`src/rtl/ws2812_pkg.sv`:
```
// ws2812_pkg: shared state type, legal pixel widths and ns-to-cycles helper
package ws2812_pkg;
  typedef enum logic [1:0] {IDLE, FILL, SEND, LATCH} state_t;
  localparam int BPP_RGB = 24;
  localparam int BPP_RGBW = 32;
  function automatic int ns_to_cycles(input int khz, input int ns);
    longint c;
    c = longint'(khz) * longint'(ns) / 1000000;
    return (c < 1) ? 1 : int'(c);
  endfunction
endpackage

```
`src/rtl/ws2812_strip_controller_if.sv`:
```
// ws2812_strip_controller_if: pixel stream valid/ready handshake
interface ws2812_strip_controller_if #(parameter int BITS_PER_PIXEL = 24);
  logic [BITS_PER_PIXEL-1:0] pixel_data;
  logic pixel_valid;
  logic pixel_ready;
  modport master (output pixel_data, pixel_valid, input pixel_ready);
  modport slave (input pixel_data, pixel_valid, output pixel_ready);
endinterface

```
`src/rtl/ws2812_bit_timer.sv`:
```
// ws2812_bit_timer: one return-to-zero bit waveform per start strobe
module ws2812_bit_timer #(
  parameter int T0H_C = 4,
  parameter int T1H_C = 8,
  parameter int BIT_C = 12
) (
  input  logic clk,
  input  logic rst,
  input  logic start,
  input  logic bit_val,
  output logic bit_end,
  output logic rz
);
  localparam int CW = $clog2(BIT_C + 1);
  logic [CW-1:0] cyc;
  logic run;
  logic bit_q;
  assign bit_end = run && cyc == CW'(BIT_C - 1);
  // cyc is the bit_cycle of the current output cycle; rz is registered against the next cycle's position
  always_ff @(posedge clk) begin
    if (rst) begin
      cyc <= '0;
      run <= 1'b0;
      bit_q <= 1'b0;
      rz <= 1'b0;
    end else if (start) begin
      cyc <= '0;
      run <= 1'b1;
      bit_q <= bit_val;
      rz <= 1'b1;
    end else if (run) begin
      cyc <= bit_end ? '0 : cyc + 1'b1;
      run <= !bit_end;
      rz <= !bit_end && (int'(cyc) + 1 < (bit_q ? T1H_C : T0H_C));
    end
  end
endmodule

```
`src/rtl/ws2812_strip_controller.sv`:
```
// ws2812_strip_controller: frame of pixels to WS2812 RZ serial line with latch and underrun abort
module ws2812_strip_controller
  import ws2812_pkg::*;
#(
  parameter int CLK_FREQ_KHZ = 10000,
  parameter int BITS_PER_PIXEL = 24,
  parameter int PIXEL_COUNT = 8,
  parameter int T0H_NS = 400,
  parameter int T1H_NS = 800,
  parameter int BIT_NS = 1250,
  parameter int LATCH_US = 50
) (
  input  logic clk,
  input  logic rst,
  input  logic frame_start,
  ws2812_strip_controller_if.slave pix,
  output logic busy,
  output logic frame_done,
  output logic underrun,
  output logic data_output
);
  localparam int T0H_C = ns_to_cycles(CLK_FREQ_KHZ, T0H_NS);
  localparam int T1H_C = ns_to_cycles(CLK_FREQ_KHZ, T1H_NS);
  localparam int BIT_C = ns_to_cycles(CLK_FREQ_KHZ, BIT_NS);
  localparam int LATCH_C = ns_to_cycles(CLK_FREQ_KHZ, LATCH_US * 1000);
  localparam int PCW = $clog2(PIXEL_COUNT + 1);
  localparam int BIW = $clog2(BITS_PER_PIXEL);
  localparam int LCW = $clog2(LATCH_C + 1);
  if (BITS_PER_PIXEL != BPP_RGB && BITS_PER_PIXEL != BPP_RGBW) begin : g_bad_bpp
    $error("BITS_PER_PIXEL must be 24 or 32");
  end
  if (PIXEL_COUNT < 1) begin : g_bad_count
    $error("PIXEL_COUNT must be at least 1");
  end
  if (T1H_C >= BIT_C) begin : g_bad_timing
    $error("T1H must be shorter than the bit period");
  end
  state_t state, state_n;
  logic [BITS_PER_PIXEL-1:0] shift_q, shift_n, hold_q, hold_n;
  logic hold_full, hold_full_n;
  logic [PCW-1:0] sent, sent_n, acc, acc_n;
  logic [BIW-1:0] bidx, bidx_n;
  logic [LCW-1:0] lcnt, lcnt_n;
  logic aborted, aborted_n;
  logic ready_q, ready_n;
  logic accept, start, bit_end, abort;
  assign accept = pix.pixel_valid && ready_q;
  assign pix.pixel_ready = ready_q;
  ws2812_bit_timer #(.T0H_C(T0H_C), .T1H_C(T1H_C), .BIT_C(BIT_C)) u_timer (
    .clk(clk),
    .rst(rst),
    .start(start),
    .bit_val(shift_n[BITS_PER_PIXEL-1]),
    .bit_end(bit_end),
    .rz(data_output)
  );
  // next-state: a pixel accepted in the end-of-pixel cycle lands in hold_n first, so it counts as present
  always_comb begin
    state_n = state;
    shift_n = shift_q;
    hold_n = hold_q;
    hold_full_n = hold_full;
    sent_n = sent;
    acc_n = (accept && acc != PCW'(PIXEL_COUNT)) ? acc + 1'b1 : acc;
    bidx_n = bidx;
    lcnt_n = lcnt;
    aborted_n = aborted;
    start = 1'b0;
    abort = 1'b0;
    case (state)
      IDLE: if (frame_start) begin
        state_n = FILL;
        sent_n = '0;
        acc_n = '0;
        hold_full_n = 1'b0;
        aborted_n = 1'b0;
      end
      FILL: if (accept) begin
        state_n = SEND;
        shift_n = pix.pixel_data;
        sent_n = sent + 1'b1;
        bidx_n = '0;
        start = 1'b1;
      end
      SEND: begin
        if (accept) begin
          hold_n = pix.pixel_data;
          hold_full_n = 1'b1;
        end
        if (bit_end) begin
          if (bidx != BIW'(BITS_PER_PIXEL - 1)) begin
            shift_n = shift_q << 1;
            bidx_n = bidx + 1'b1;
            start = 1'b1;
          end else if (sent == PCW'(PIXEL_COUNT)) begin
            state_n = LATCH;
            lcnt_n = '0;
          end else if (hold_full_n) begin
            shift_n = hold_n;
            hold_full_n = 1'b0;
            sent_n = sent + 1'b1;
            bidx_n = '0;
            start = 1'b1;
          end else begin
            state_n = LATCH;
            lcnt_n = '0;
            aborted_n = 1'b1;
            abort = 1'b1;
          end
        end
      end
      default: begin
        lcnt_n = lcnt + 1'b1;
        if (lcnt == LCW'(LATCH_C - 1)) state_n = IDLE;
      end
    endcase
    ready_n = (state_n == FILL || state_n == SEND) && !hold_full_n && acc_n < PCW'(PIXEL_COUNT);
  end
  // state, buffers, counters and registered status outputs
  always_ff @(posedge clk) begin
    if (rst) begin
      state <= IDLE;
      shift_q <= '0;
      hold_q <= '0;
      hold_full <= 1'b0;
      sent <= '0;
      acc <= '0;
      bidx <= '0;
      lcnt <= '0;
      aborted <= 1'b0;
      ready_q <= 1'b0;
      busy <= 1'b0;
      frame_done <= 1'b0;
      underrun <= 1'b0;
    end else begin
      state <= state_n;
      shift_q <= shift_n;
      hold_q <= hold_n;
      hold_full <= hold_full_n;
      sent <= sent_n;
      acc <= acc_n;
      bidx <= bidx_n;
      lcnt <= lcnt_n;
      aborted <= aborted_n;
      ready_q <= ready_n;
      busy <= state_n != IDLE;
      frame_done <= state_n == LATCH && lcnt_n == LCW'(LATCH_C - 1) && !aborted_n;
      underrun <= abort;
    end
  end
endmodule

```
`src/flat_wrapper.sv`:
```
// flat-port wrapper written by rule: the top's interface ports become plain ports
module ws2812_strip_controller_flat import ws2812_pkg::*;
#(
  parameter int CLK_FREQ_KHZ = 10000,
  parameter int BITS_PER_PIXEL = 24,
  parameter int PIXEL_COUNT = 8,
  parameter int T0H_NS = 400,
  parameter int T1H_NS = 800,
  parameter int BIT_NS = 1250,
  parameter int LATCH_US = 50
)
  (clk, rst, frame_start, busy, frame_done, underrun, data_output, pix_pixel_data, pix_pixel_valid, pix_pixel_ready);
  ws2812_strip_controller_if #(.BITS_PER_PIXEL(BITS_PER_PIXEL)) pix_i ();
  input  logic clk;
  input  logic rst;
  input  logic frame_start;
  output logic busy;
  output logic frame_done;
  output logic underrun;
  output logic data_output;
  input wire logic [$bits(pix_i.pixel_data)-1:0] pix_pixel_data;
  input wire logic [$bits(pix_i.pixel_valid)-1:0] pix_pixel_valid;
  output wire logic [$bits(pix_i.pixel_ready)-1:0] pix_pixel_ready;
  assign pix_i.pixel_data = pix_pixel_data;
  assign pix_i.pixel_valid = pix_pixel_valid;
  assign pix_pixel_ready = pix_i.pixel_ready;
  ws2812_strip_controller #(.CLK_FREQ_KHZ(CLK_FREQ_KHZ), .BITS_PER_PIXEL(BITS_PER_PIXEL), .PIXEL_COUNT(PIXEL_COUNT), .T0H_NS(T0H_NS), .T1H_NS(T1H_NS), .BIT_NS(BIT_NS), .LATCH_US(LATCH_US)) u_core (.clk(clk), .rst(rst), .frame_start(frame_start), .pix(pix_i), .busy(busy), .frame_done(frame_done), .underrun(underrun), .data_output(data_output));
endmodule
```
`config.mk`:
```
export PLATFORM = asap7
export DESIGN_NAME = ws2812_strip_controller_flat
export DESIGN_NICKNAME = d
export VERILOG_FILES = /design/src/rtl/ws2812_pkg.sv /design/src/rtl/ws2812_strip_controller_if.sv /design/src/rtl/ws2812_bit_timer.sv /design/src/rtl/ws2812_strip_controller.sv /design/src/flat_wrapper.sv
export SDC_FILE = /design/constraint.sdc
export NUM_CORES = 1
export LEC_CHECK = 0
export ABC_AREA = 1
export BUFFER_PORTS_ARGS = -buffer_cell BUFx2_ASAP7_75t_R
export CORE_MARGIN = 1.5
export CORE_UTILIZATION = 40
export CORNER = BC
export DETAILED_ROUTE_END_ITERATION = 6
export PLACE_DENSITY = 0.62
export SLEW_MARGIN = 10
export SYNTH_ARGS = -nofsm -noshare
export SYNTH_HDL_FRONTEND = slang
export SYNTH_HIERARCHICAL = 1
export SYNTH_MINIMUM_KEEP_SIZE = 0
export SYNTH_SLANG_ARGS = --single-unit
```
`constraint.sdc`:
```
# times in ps, capacitances in fF
create_clock -name clk -period 460 [get_ports clk]
set_clock_uncertainty 20 [all_clocks]
set_input_delay 92 -clock clk [delete_from_list [all_inputs] [get_ports clk]]
set_output_delay 92 -clock clk [all_outputs]
set_load 5 [all_outputs]
```
==> results of run 1 <==
[per-layer routing]
metal	up-vias	part of all wire, %	GRT usage [%]
M1	2047	-	-
M2	2758	41	14.09
M3	196	51	12.82
M4	28	5.2	1.499
M5	0	2.4	1.651
M6	0	0	0
M7	-	0	0
[area by class of cell]
type	count	area [um2]	area share (%)
Tap cell	98	2.858	3.693
Timing Repair Buffer	37	2.770	3.580
Inverter	114	5.220	6.746
Clock buffer	15	1.648	2.129
Multi-Input combinational cell	377	40.10	51.82
Sequential cell	85	24.79	32.03
[cells in the mapped netlist, drive strengths merged]
| library cell | number | share of area, % |
|---|---|---|
| OAI22 | 1 | 0.20 |
| AND5 | 1 | 0.16 |
| XOR2 | 3 | 0.67 |
| OR2 | 3 | 0.40 |
| AOI211 | 23 | 5.5 |
| AO32 | 23 | 3.6 |
| OA21 | 34 | 4.7 |
| XNOR2 | 2 | 0.43 |
| AND2 | 13 | 1.6 |
| OR4 | 2 | 0.28 |
| OA211 | 3 | 0.47 |
| AO21 | 60 | 7.1 |
| INV | 114 | 7.1 |
| AOI221 | 1 | 0.28 |
| NAND3 | 5 | 1.1 |
| NOR3 | 2 | 0.61 |
| AND3 | 38 | 4.7 |
| OA22 | 1 | 0.20 |
| BUF | 36 | 4.9 |
| NAND2 | 33 | 4.3 |
| NOR2 | 67 | 8.3 |
| OR3 | 2 | 0.24 |
| DFFHQN | 85 | 34 |
| AOI21 | 49 | 7.8 |
| OAI21 | 11 | 1.7 |
[metrics by stage]
step                cells  hold slack [ps]  area (um2)
floorplan             612            22.14       73.75
global placement      711            22.99       75.73
detailed placement    711            23.88       75.73
CTS                   726            24.07       77.38
global route          726            25.34       77.38
finish                726            24.26       77.38
[path summary, 6_finish.rpt]
path                                       from                              to  slack (ps)
min reg2reg         u_core/bidx[2]$_SDFFE_PP0P_     u_core/bidx[2]$_SDFFE_PP0P_          24
max          u_core/u_timer/cyc[0]$_SDFFE_PP0P_  u_core/shift_q[5]$_SDFFE_PP0P_         138
max reg2reg  u_core/u_timer/cyc[0]$_SDFFE_PP0P_  u_core/shift_q[5]$_SDFFE_PP0P_         138
min                 u_core/bidx[2]$_SDFFE_PP0P_     u_core/bidx[2]$_SDFFE_PP0P_          24
[worst max-delay path, cell delays in order (launching register included)]
cell and delay, ps:
DFFHQNx1 48, NOR2x2 23, AND3x1 35, AND3x4 37, OA21x2 25, NOR2x2 20
BUFx3 44, AO21x1 32, NOR2x1 8
[sequential cells by signal (all words and copies together), names as in the netlist]
name                    cells
u_core/frame_done           1
u_core/acc                  4
u_core/aborted              1
u_core/state                2
u_core/lcnt                 9
u_core/shift_q             24
u_core/hold_full            1
u_core/sent                 4
u_core/underrun             1
u_core/pix.pixel_ready      1
u_core/u_timer/bit_q        1
u_core/busy                 1
u_core/bidx                 5
u_core/hold_q              24
u_core/u_timer/rz           1
u_core/u_timer/run          1
u_core/u_timer/cyc          4
[cells by family after synthesis]
logic type | after synthesis | synth area share, %
and+or+nand+nor | 166 | 21.71
buffers and inverters | 150 | 12.02
AOI/OAI and AO/OA | 206 | 31.55
xor gates and xnor gates | 5 | 1.107
DFF | 85 | 33.61
[power by group]
group	internal [mW]	switching (mW)	total (mW)
clock	0.0825	0.0940	0.177
combinational	0.0358	0.0566	0.0924
sequential	0.293	0.00838	0.301
==> results.toml, run 1 <==
[run_status]
status = "completed"

[setup_path]
start_kind = "register"
arrival_ps = 341
end_kind = "register"
path_class = "reg -> reg"
crit_required_ps = 479
cp_max_fo = 39
reg2regPathDepth = 8

[power_and_ir_drop]
p_per_area_mw_per_mm2 = 7368
p_leak_nw = 45.71
design_power_total_mw = 0.5701
ir_drop_mv = 2.122

[drt]
dr_wl_m3_um = 709
vias = 5029
drt_pass1_iterations = 3
first_iter_violations = 126
wl_m2_um = 577
drt_wl_total_um = 1394
drc = 0
dr_wl_m4_um = 72
wl_per_cell_um = 1.920
viasPerCell = 6.927
ant_nets = 0

[final_layout]
fill_cells = 885
final_common_cell = "INVx1"
diodes = 0
area_delta_synth_final_pct = 4.922
fin_util_pct = 43.15
layout.nets = 652
drive_above_1_share_pct = 21.18
layout.cells.most_common_list = "INVx1, DFFHQNx1, NOR2x1"

[cts]
insertion_delay_ps = 48
cts_setup_buffers = 0
clk_pin_slew_ps = 17
holdBufCountCts = 0
cts_tree = "built"
htreeDepth = 3
cts_root_buffer = "BUFx4"
numCtsBuffers = 9
cts_resized = 0
clockBufferDepth = 2
cts_sinks = 85

[place]
dp_slack_ps = 101.3
hpwl_um = 934.3
io_buffers = 32
gp_congestion = 0.5237

[floorplanning]
die_h_um = 16.58
start_util_pct = 41.13
core_um2 = 179.3
die_x_um = 16.58
std_cell_rows = 49
io_pins = 33
dieArea_um2 = 274.8

[sta]
worstMarginPinSlew_ps = 169.4
relSlewSlack_pct = 47.06
rsz0062_at_grt = "false"
finalCriticalPeriod_ps = 322.2
hold_viol = 0
finalSetupViolCount = 0
maxSlewViolCount = 0
fin_ws_ps = 137.8
period_share_pct = 70.05
max_freq_mhz = 3103
fin_setup_tns_ps = 0

[synthesis]
yosysSeqAreaShare_pct = 33.61
synth_cells = 612
syn-cell-area_um2 = 73.75
yosysUniqueCellTypes = 39
ys_warn_count = 34
ys_ff_latch = 85
avgSynthCellArea_um2 = 0.1205
synthesis.nets = 640

[job]
drv_cap = 0

[grt]
grt_max_degree = 66
grt.total_usage_pct = 6.225
grt_pass1_wl_um = 2272
grt_pass1_vias = 4784
overflow = 0

[worst_hold_path]
hold_depth = 1
hp-class = "reg -> reg"
Power figures use the tool's default switching activity.
==> inputs of run 2 (changes only) <==
--- a/config.mk
+++ b/config.mk
@@ -5,13 +5,13 @@
 export SDC_FILE = /design/constraint.sdc
 export NUM_CORES = 1
 export LEC_CHECK = 0
-export ABC_AREA = 1
+export ABC_AREA = 0
 export BUFFER_PORTS_ARGS = -buffer_cell BUFx2_ASAP7_75t_R
 export CORE_MARGIN = 1.5
 export CORE_UTILIZATION = 40
 export CORNER = BC
 export DETAILED_ROUTE_END_ITERATION = 6
-export PLACE_DENSITY = 0.62
+export PLACE_DENSITY = 0.63
 export SLEW_MARGIN = 10
 export SYNTH_ARGS = -nofsm -noshare
 export SYNTH_HDL_FRONTEND = slang
==> constraint.sdc (replaced) <==
# times in ps, capacitances in fF
create_clock -name clk -period 330 [get_ports clk]
set_clock_uncertainty 20 [all_clocks]
set_input_delay 66 -clock clk [delete_from_list [all_inputs] [get_ports clk]]
set_output_delay 66 -clock clk [all_outputs]
set_load 5 [all_outputs]
==> run 2 against run 1 <==
Effect of this change: sequential cell count unchanged; area after synthesis decreased by 8.5%; critical path depth increased by 1; non-clock buffer count increased by 5; synthesized cell count decreased by 11%; sequential power increased by 37%; via count decreased by 5.1%; wire length decreased by 6.9%; cell count decreased by 9.5%; design area decreased by 6.7%; clock power increased by 51%; highest routed layer unchanged.
==> results.toml, run 2 <==
[run_status]
status = "completed"

[synthesis]
synth_xor_xnor_area_share_pct = 0.9509
yosys-top-cells-area = "DFFHQNx1, OA222x2, NAND2x1"
synthArstFlopShare_pct = 0
synthesis.nets = 574
yosys-top-cells-count = "DFFHQNx1, INVx1, NAND2x1, AO21x1, OR3x1"
yosysSeqAreaShare_pct = 36.74
yosysMostFrequentCell = "DFFHQNx1"
synth_compound_area_share_pct = 27.94
ys_ff_latch = 85
synth_cells = 546
ys_warn_count = 34
syn-cell-area_um2 = 67.46
synth_ff_type = "DFFHQNx1"
synthSimpleGateAreaFrac_pct = 24.18
synth_top_area_share_pct = 36.74
avgSynthCellArea_um2 = 0.1236
synth_adder_area_share_pct = 0
synth_top_area_cell = "DFFHQNx1"
synth_comb_area_leader = "compound AO/OA/AOI/OAI gates"
yosysUniqueCellTypes = 40

[cts]
insertion_delay_ps = 48
htreeDepth = 3
cts_resized = 0
cts_sinks = 85
cts_tree = "built"
cts_root_buffer = "BUFx4"
numCtsBuffers = 9
cts_setup_buffers = 0
clk_pin_slew_ps = 19
holdBufCountCts = 0
clockBufferDepth = 2

[sta]
fin_ws_ps = 17.75
relSlewSlack_pct = 56.80
hold_viol = 0
rsz0062_at_grt = "false"
max_freq_mhz = 3203
period_share_pct = 94.62
fin_setup_tns_ps = 0
finalCriticalPeriod_ps = 312.2
worstMarginPinSlew_ps = 138.3
finalSetupViolCount = 0
maxSlewViolCount = 0

[drt]
vias = 4775
wl_m2_um = 539
dr_wl_m4_um = 101
drc = 0
ant_nets = 0
drt_wl_total_um = 1298
wl_per_cell_um = 1.976
dr_wl_m3_um = 634
first_iter_violations = 132
drt_pass1_iterations = 4
viasPerCell = 7.268

[power_and_ir_drop]
switching_power_mw = 0.2080
p_per_area_mw_per_mm2 = 10890
ir_drop_mv = 3.082
intPower_mw = 0.5780
seqPwrFrac_pct = 52.5
p_leak_nw = 45.35
swShare_pct = 26.46
power.combinational.fraction_pct = 13.4
p_clk_share_pct = 34.1

[floorplanning]
die_h_um = 15.99
std_cell_rows = 47
die_x_um = 15.99
core_um2 = 164.5
start_util_pct = 41.02
io_pins = 33
dieArea_um2 = 255.6

[final_layout]
multi_input_area_um2 = 35.81
drive_above_1_share_pct = 29.31
fill_cells = 814
final_common_cell = "DFFHQNx1"
layout.cells.most_common_list = "DFFHQNx1, INVx1, NAND2x1"
seq_area_um2 = 24.79
area_delta_synth_final_pct = 6.980
reg_top3 = "u_core/hold_q: 24 flops, u_core/shift_q: 24 flops, u_core/lcnt: 9 flops"
layout.nets = 587
diodes = 0

[setup_path]
path_class = "reg -> reg"
path_delay_family = "simple AND/OR/NAND/NOR gates"
cp-startpoint = "u_core/u_timer/run$_SDFF_PP0_"
end_kind = "register"
path_cells = "NOR3x2 -> AND3x1 -> INVx1 -> OR3x1 -> OR4x1 -> BUFx3 -> OR3x1 -> AND3x1 -> AOI211x1"
crit_required_ps = 345
critPathSlowestCell = "DFFHQNx1"
cp_max_fo = 17
cp_num_buf_inv = 2
slowest_delay_ps = 58
arrival_ps = 328
start_kind = "register"
r2r_start = "u_core/u_timer/run$_SDFF_PP0_"

[job]
drv_cap = 0

[place]
dp_slack_ps = 27.85
hpwl_um = 875.7
gp_congestion = 0.5206
io_buffers = 32

[grt]
grt_max_degree = 43
grt_pass1_wl_um = 2090
grt.total_usage_pct = 6.110
grt_pass1_vias = 4384
overflow = 0

[worst_hold_path]
min_from = "u_core/shift_q[0]$_SDFFE_PP0P_"
hp-class = "reg -> reg"
## run 2: final cells by class
type	count	share of cell area, %
inverter	83	5.152
sequential	85	34.34
clock buffer	13	2.364
timing repair buffer	42	4.525
multi-input combinational	338	49.62
tap	94	3.798
clock inverter	2	0.2020
## run 2: kinds of logic (layout without fill, tap and decap cells)
| family | Yosys count | count (layout) |
|---|---|---|
| simple gates | 175 | 175 |
| flops | 85 | 85 |
| compound gates | 159 | 159 |
| buf+inv | 123 | 140 |
| xor+xnor | 4 | 4 |
## run 2: worst paths after layout
check,end,slack (ps),depth (start not counted)
setup / recovery,u_core/shift_q[0]$_SDFFE_PP0P_,18,9
hold / removal,u_core/shift_q[0]$_SDFFE_PP0P_,22,1
setup reg to reg,u_core/shift_q[0]$_SDFFE_PP0P_,18,9
hold reg to reg,u_core/shift_q[0]$_SDFFE_PP0P_,22,1
## run 2: per-layer routing
layer / vias to the layer above / track usage [%] / part of all wire (%)
M1: 1934 / - / -
M7: - / 0 / 0
M3: 209 / 12.23 / 49
M5: 0 / 1.402 / 1.8
M6: 0 / 0 / 0
M2: 2611 / 13.47 / 42
M4: 21 / 2.531 / 7.8
## run 2: power groups by stage
stage          Combinational (mW)  Sequential, mW  Clock [mW]
3_5_place_dp                0.105           0.428           0
5_1_grt                     0.111           0.413       0.283
3_3_place_gp                0.105           0.427           0
2_1_floorplan              0.0927           0.425           0
6_report                    0.106           0.412       0.268
4_1_cts                     0.106           0.412       0.272
## run 2: worst reg2reg max path, stage delays in order (launching register included)
cell and delay [ps]:
DFFHQNx1 58, NOR3x2 22, AND3x1 27, INVx1 11
OR3x1 29, OR4x1 48, BUFx3 36, OR3x1 26
AND3x1 14, AOI211x1 10
## run 2: per-stage QoR
stage                     total power [mW]  util [%]  instances  hold slack [ps]  cell area, um2
final                               0.7860     43.88        657            21.91           72.17
after global routing                0.8067     43.88        657            20.88           72.17
after CTS                           0.7901     43.88        657            21.83           72.17
after detailed placement            0.5331     42.76        642            21.50           70.32
after global placement              0.5324     42.76        642            21.86           70.32
after floorplan                     0.5175         -        546            19.01           67.46
==> inputs of run 3 (changes only) <==
--- a/config.mk
+++ b/config.mk
@@ -11,7 +11,7 @@
 export CORE_UTILIZATION = 40
 export CORNER = BC
 export DETAILED_ROUTE_END_ITERATION = 6
-export PLACE_DENSITY = 0.63
+export PLACE_DENSITY = 0.65
 export SLEW_MARGIN = 10
 export SYNTH_ARGS = -nofsm -noshare
 export SYNTH_HDL_FRONTEND = slang
==> constraint.sdc (replaced) <==
# times in ps, capacitances in fF
create_clock -name clk -period 270 [get_ports clk]
set_clock_uncertainty 20 [all_clocks]
set_input_delay 54 -clock clk [delete_from_list [all_inputs] [get_ports clk]]
set_output_delay 54 -clock clk [all_outputs]
set_load 5 [all_outputs]
==> run 3 against run 2 <==
Effect of this change: wire length up 1.8%; highest routed layer unchanged; critical path depth down 1; combinational power grew 29%; largest power group unchanged; global-route usage rose by 0.18 points; total power up 28%; sequential share of layout area down 1.1 points; setup slack worse by 14 ps; via count increased by 3.5%; maximum frequency increased by 17%.
==> results.toml, run 3 (synthesis gave the netlist of run 2 again) <==
[setup_path]
reg2regPathDepth = 8
critPathSlowestCell = "DFFHQNx2"
path_cells = "NOR3x2 -> AND3x1 -> INVx1 -> OR3x1 -> OR4x2 -> BUFx4f -> OA222x2 -> AOI21x1"
r2r_slack_ps = 4
cp_max_fo = 21
r2r_start = "u_core/u_timer/run$_SDFF_PP0_"
arrival_ps = 282
regToRegEndpoint = "u_core/shift_q[20]$_SDFFE_PP0P_"
crit_required_ps = 286
slowest_delay_ps = 49
start_kind = "register"
path_class = "reg -> reg"
end_kind = "register"

[drt]
wl_per_cell_um = 1.950
ant_nets = 0
drc = 0
viasPerCell = 7.286
vias = 4940
drt_pass1_iterations = 4
first_iter_violations = 87
drt_wl_total_um = 1322

[power_and_ir_drop]
ir_drop_mv = 4.445
p_leak_nw = 48.93
design_power_total_mw = 1.006
p_per_area_mw_per_mm2 = 13480

[floorplanning]
start_util_pct = 41.02
dieArea_um2 = 255.6
die_h_um = 15.99
die_x_um = 15.99
io_pins = 33
core_um2 = 164.5
std_cell_rows = 47

[cts]
htreeDepth = 3
cts_sinks = 85
clk_pin_slew_ps = 19
cts_root_buffer = "BUFx4"
numCtsBuffers = 9
clockBufferDepth = 2
holdBufCountCts = 0
cts_tree = "built"
insertion_delay_ps = 49

[worst_hold_path]
hold_end = "u_core/shift_q[16]$_SDFFE_PP0P_"
hold_depth = 4
hp-class = "in -> reg"
min_from = "pix_pixel_data[16]"

[sta]
maxSlewViolCount = 0
relSlewSlack_pct = 73.40
fin_setup_tns_ps = 0
period_share_pct = 98.61
max_freq_mhz = 3756
hold_viol = 0
worstMarginPinSlew_ps = 85.11
finalSetupViolCount = 0
rsz0062_at_grt = "false"
finalCriticalPeriod_ps = 266.2

[final_layout]
final_cells = 678
diodes = 0
area_delta_synth_final_pct = 10.57
fin_area_um2 = 74.59
final_common_cell = "DFFHQNx1"
reg_top3 = "u_core/hold_q: 24 flops, u_core/shift_q: 24 flops, u_core/lcnt: 9 flops"
drive_above_1_share_pct = 32.36
layout.cells.most_common_list = "DFFHQNx1, INVx1, NAND2x1"
layout.nets = 607

[place]
gp_congestion = 0.5331
io_buffers = 32
hpwl_um = 898.7
place_area_um2 = 72.13
dp_cells = 659

[grt]
grt.total_usage_pct = 6.285
grt_pass1_wl_um = 2169
grt_pass1_vias = 4741
grt_max_degree = 43
overflow = 0

[job]
drv_cap = 0

[run_status]
status = "completed"
-- run 3: cell count changes in the layout (fill, tap and decap cells not counted), sizes merged --
cell | previous run | this run
BUF | 55 | 77
INV | 85 | 84
-- run 3: power by group --
group / internal (mW) / leakage (nW) / switching [mW] / total (mW)
registers: 0.493 / 14.1 / 0.00917 / 0.502
logic: 0.0590 / 33.0 / 0.0780 / 0.137
clock network: 0.199 / 1.82 / 0.168 / 0.366
-- run 3: area by class of cell --
class                   instances  area [um2]
clock buffers                  15       2.085
clock inverters                 1     0.07290
fillers                       824       89.87
inverters                      83       3.718
multi-input cells             338       35.82
flip-flops and latches         85       24.82
well taps                      94       2.741
repair buffers                 62       5.336
-- run 3: metrics by stage --
stage	hold WS, ps	setup slack, ps	utilization [%]
4_1_cts	10.58	2.542	45.17
5_1_grt	9.547	2.446	45.35
3_3_place_gp	20.86	11.32	43.86
3_5_place_dp	20.90	8.969	43.86
6_report	12.46	3.754	45.35
2_1_floorplan	19.01	1.346	-
-- run 3: layer usage --
metal,GRT usage [%],part of all wire [%],up-vias,wire [um]
M1,-,-,1975,-
M2,13.77,41,2720,544
M3,12.63,50,224,655
M4,2.606,7.6,21,101
M5,1.465,1.6,0,21
M6,0,0,0,0
M7,0,0,-,0
-- run 3: worst max-delay path by stage --
stage | startpoint | depth (start not counted) | end | slack [ps]
6_report | u_core/u_timer/run$_SDFF_PP0_ | 8 | u_core/shift_q[20]$_SDFFE_PP0P_ | 4
5_1_grt | u_core/u_timer/run$_SDFF_PP0_ | 9 | u_core/sent[2]$_SDFFE_PP0P_ | 2
4_1_cts | u_core/u_timer/cyc[0]$_SDFFE_PP0P_ | 8 | u_core/shift_q[10]$_SDFFE_PP0P_ | 3
3_5_place_dp | u_core/u_timer/run$_SDFF_PP0_ | 8 | u_core/shift_q[8]$_SDFFE_PP0P_ | 9
3_3_place_gp | u_core/u_timer/run$_SDFF_PP0_ | 8 | u_core/shift_q[9]$_SDFFE_PP0P_ | 11
2_1_floorplan | u_core/u_timer/run$_SDFF_PP0_ | 10 | u_core/sent[2]$_SDFFE_PP0P_ | 1
-- run 3: what timing repair did --
item / in CTS / in global routing
resized for setup: 0 / 2
endpoints found under the setup margin: 0 / 22
setup buffers: 0 / 3
-- run 3: critical path: cells and delay by family, from the launching register on --
kind                   cells  cell delay, ps
and+or+nand+nor            4             104
DFF                        1              49
buffers and inverters      2              32
AOI/OAI and AO/OA          2              39
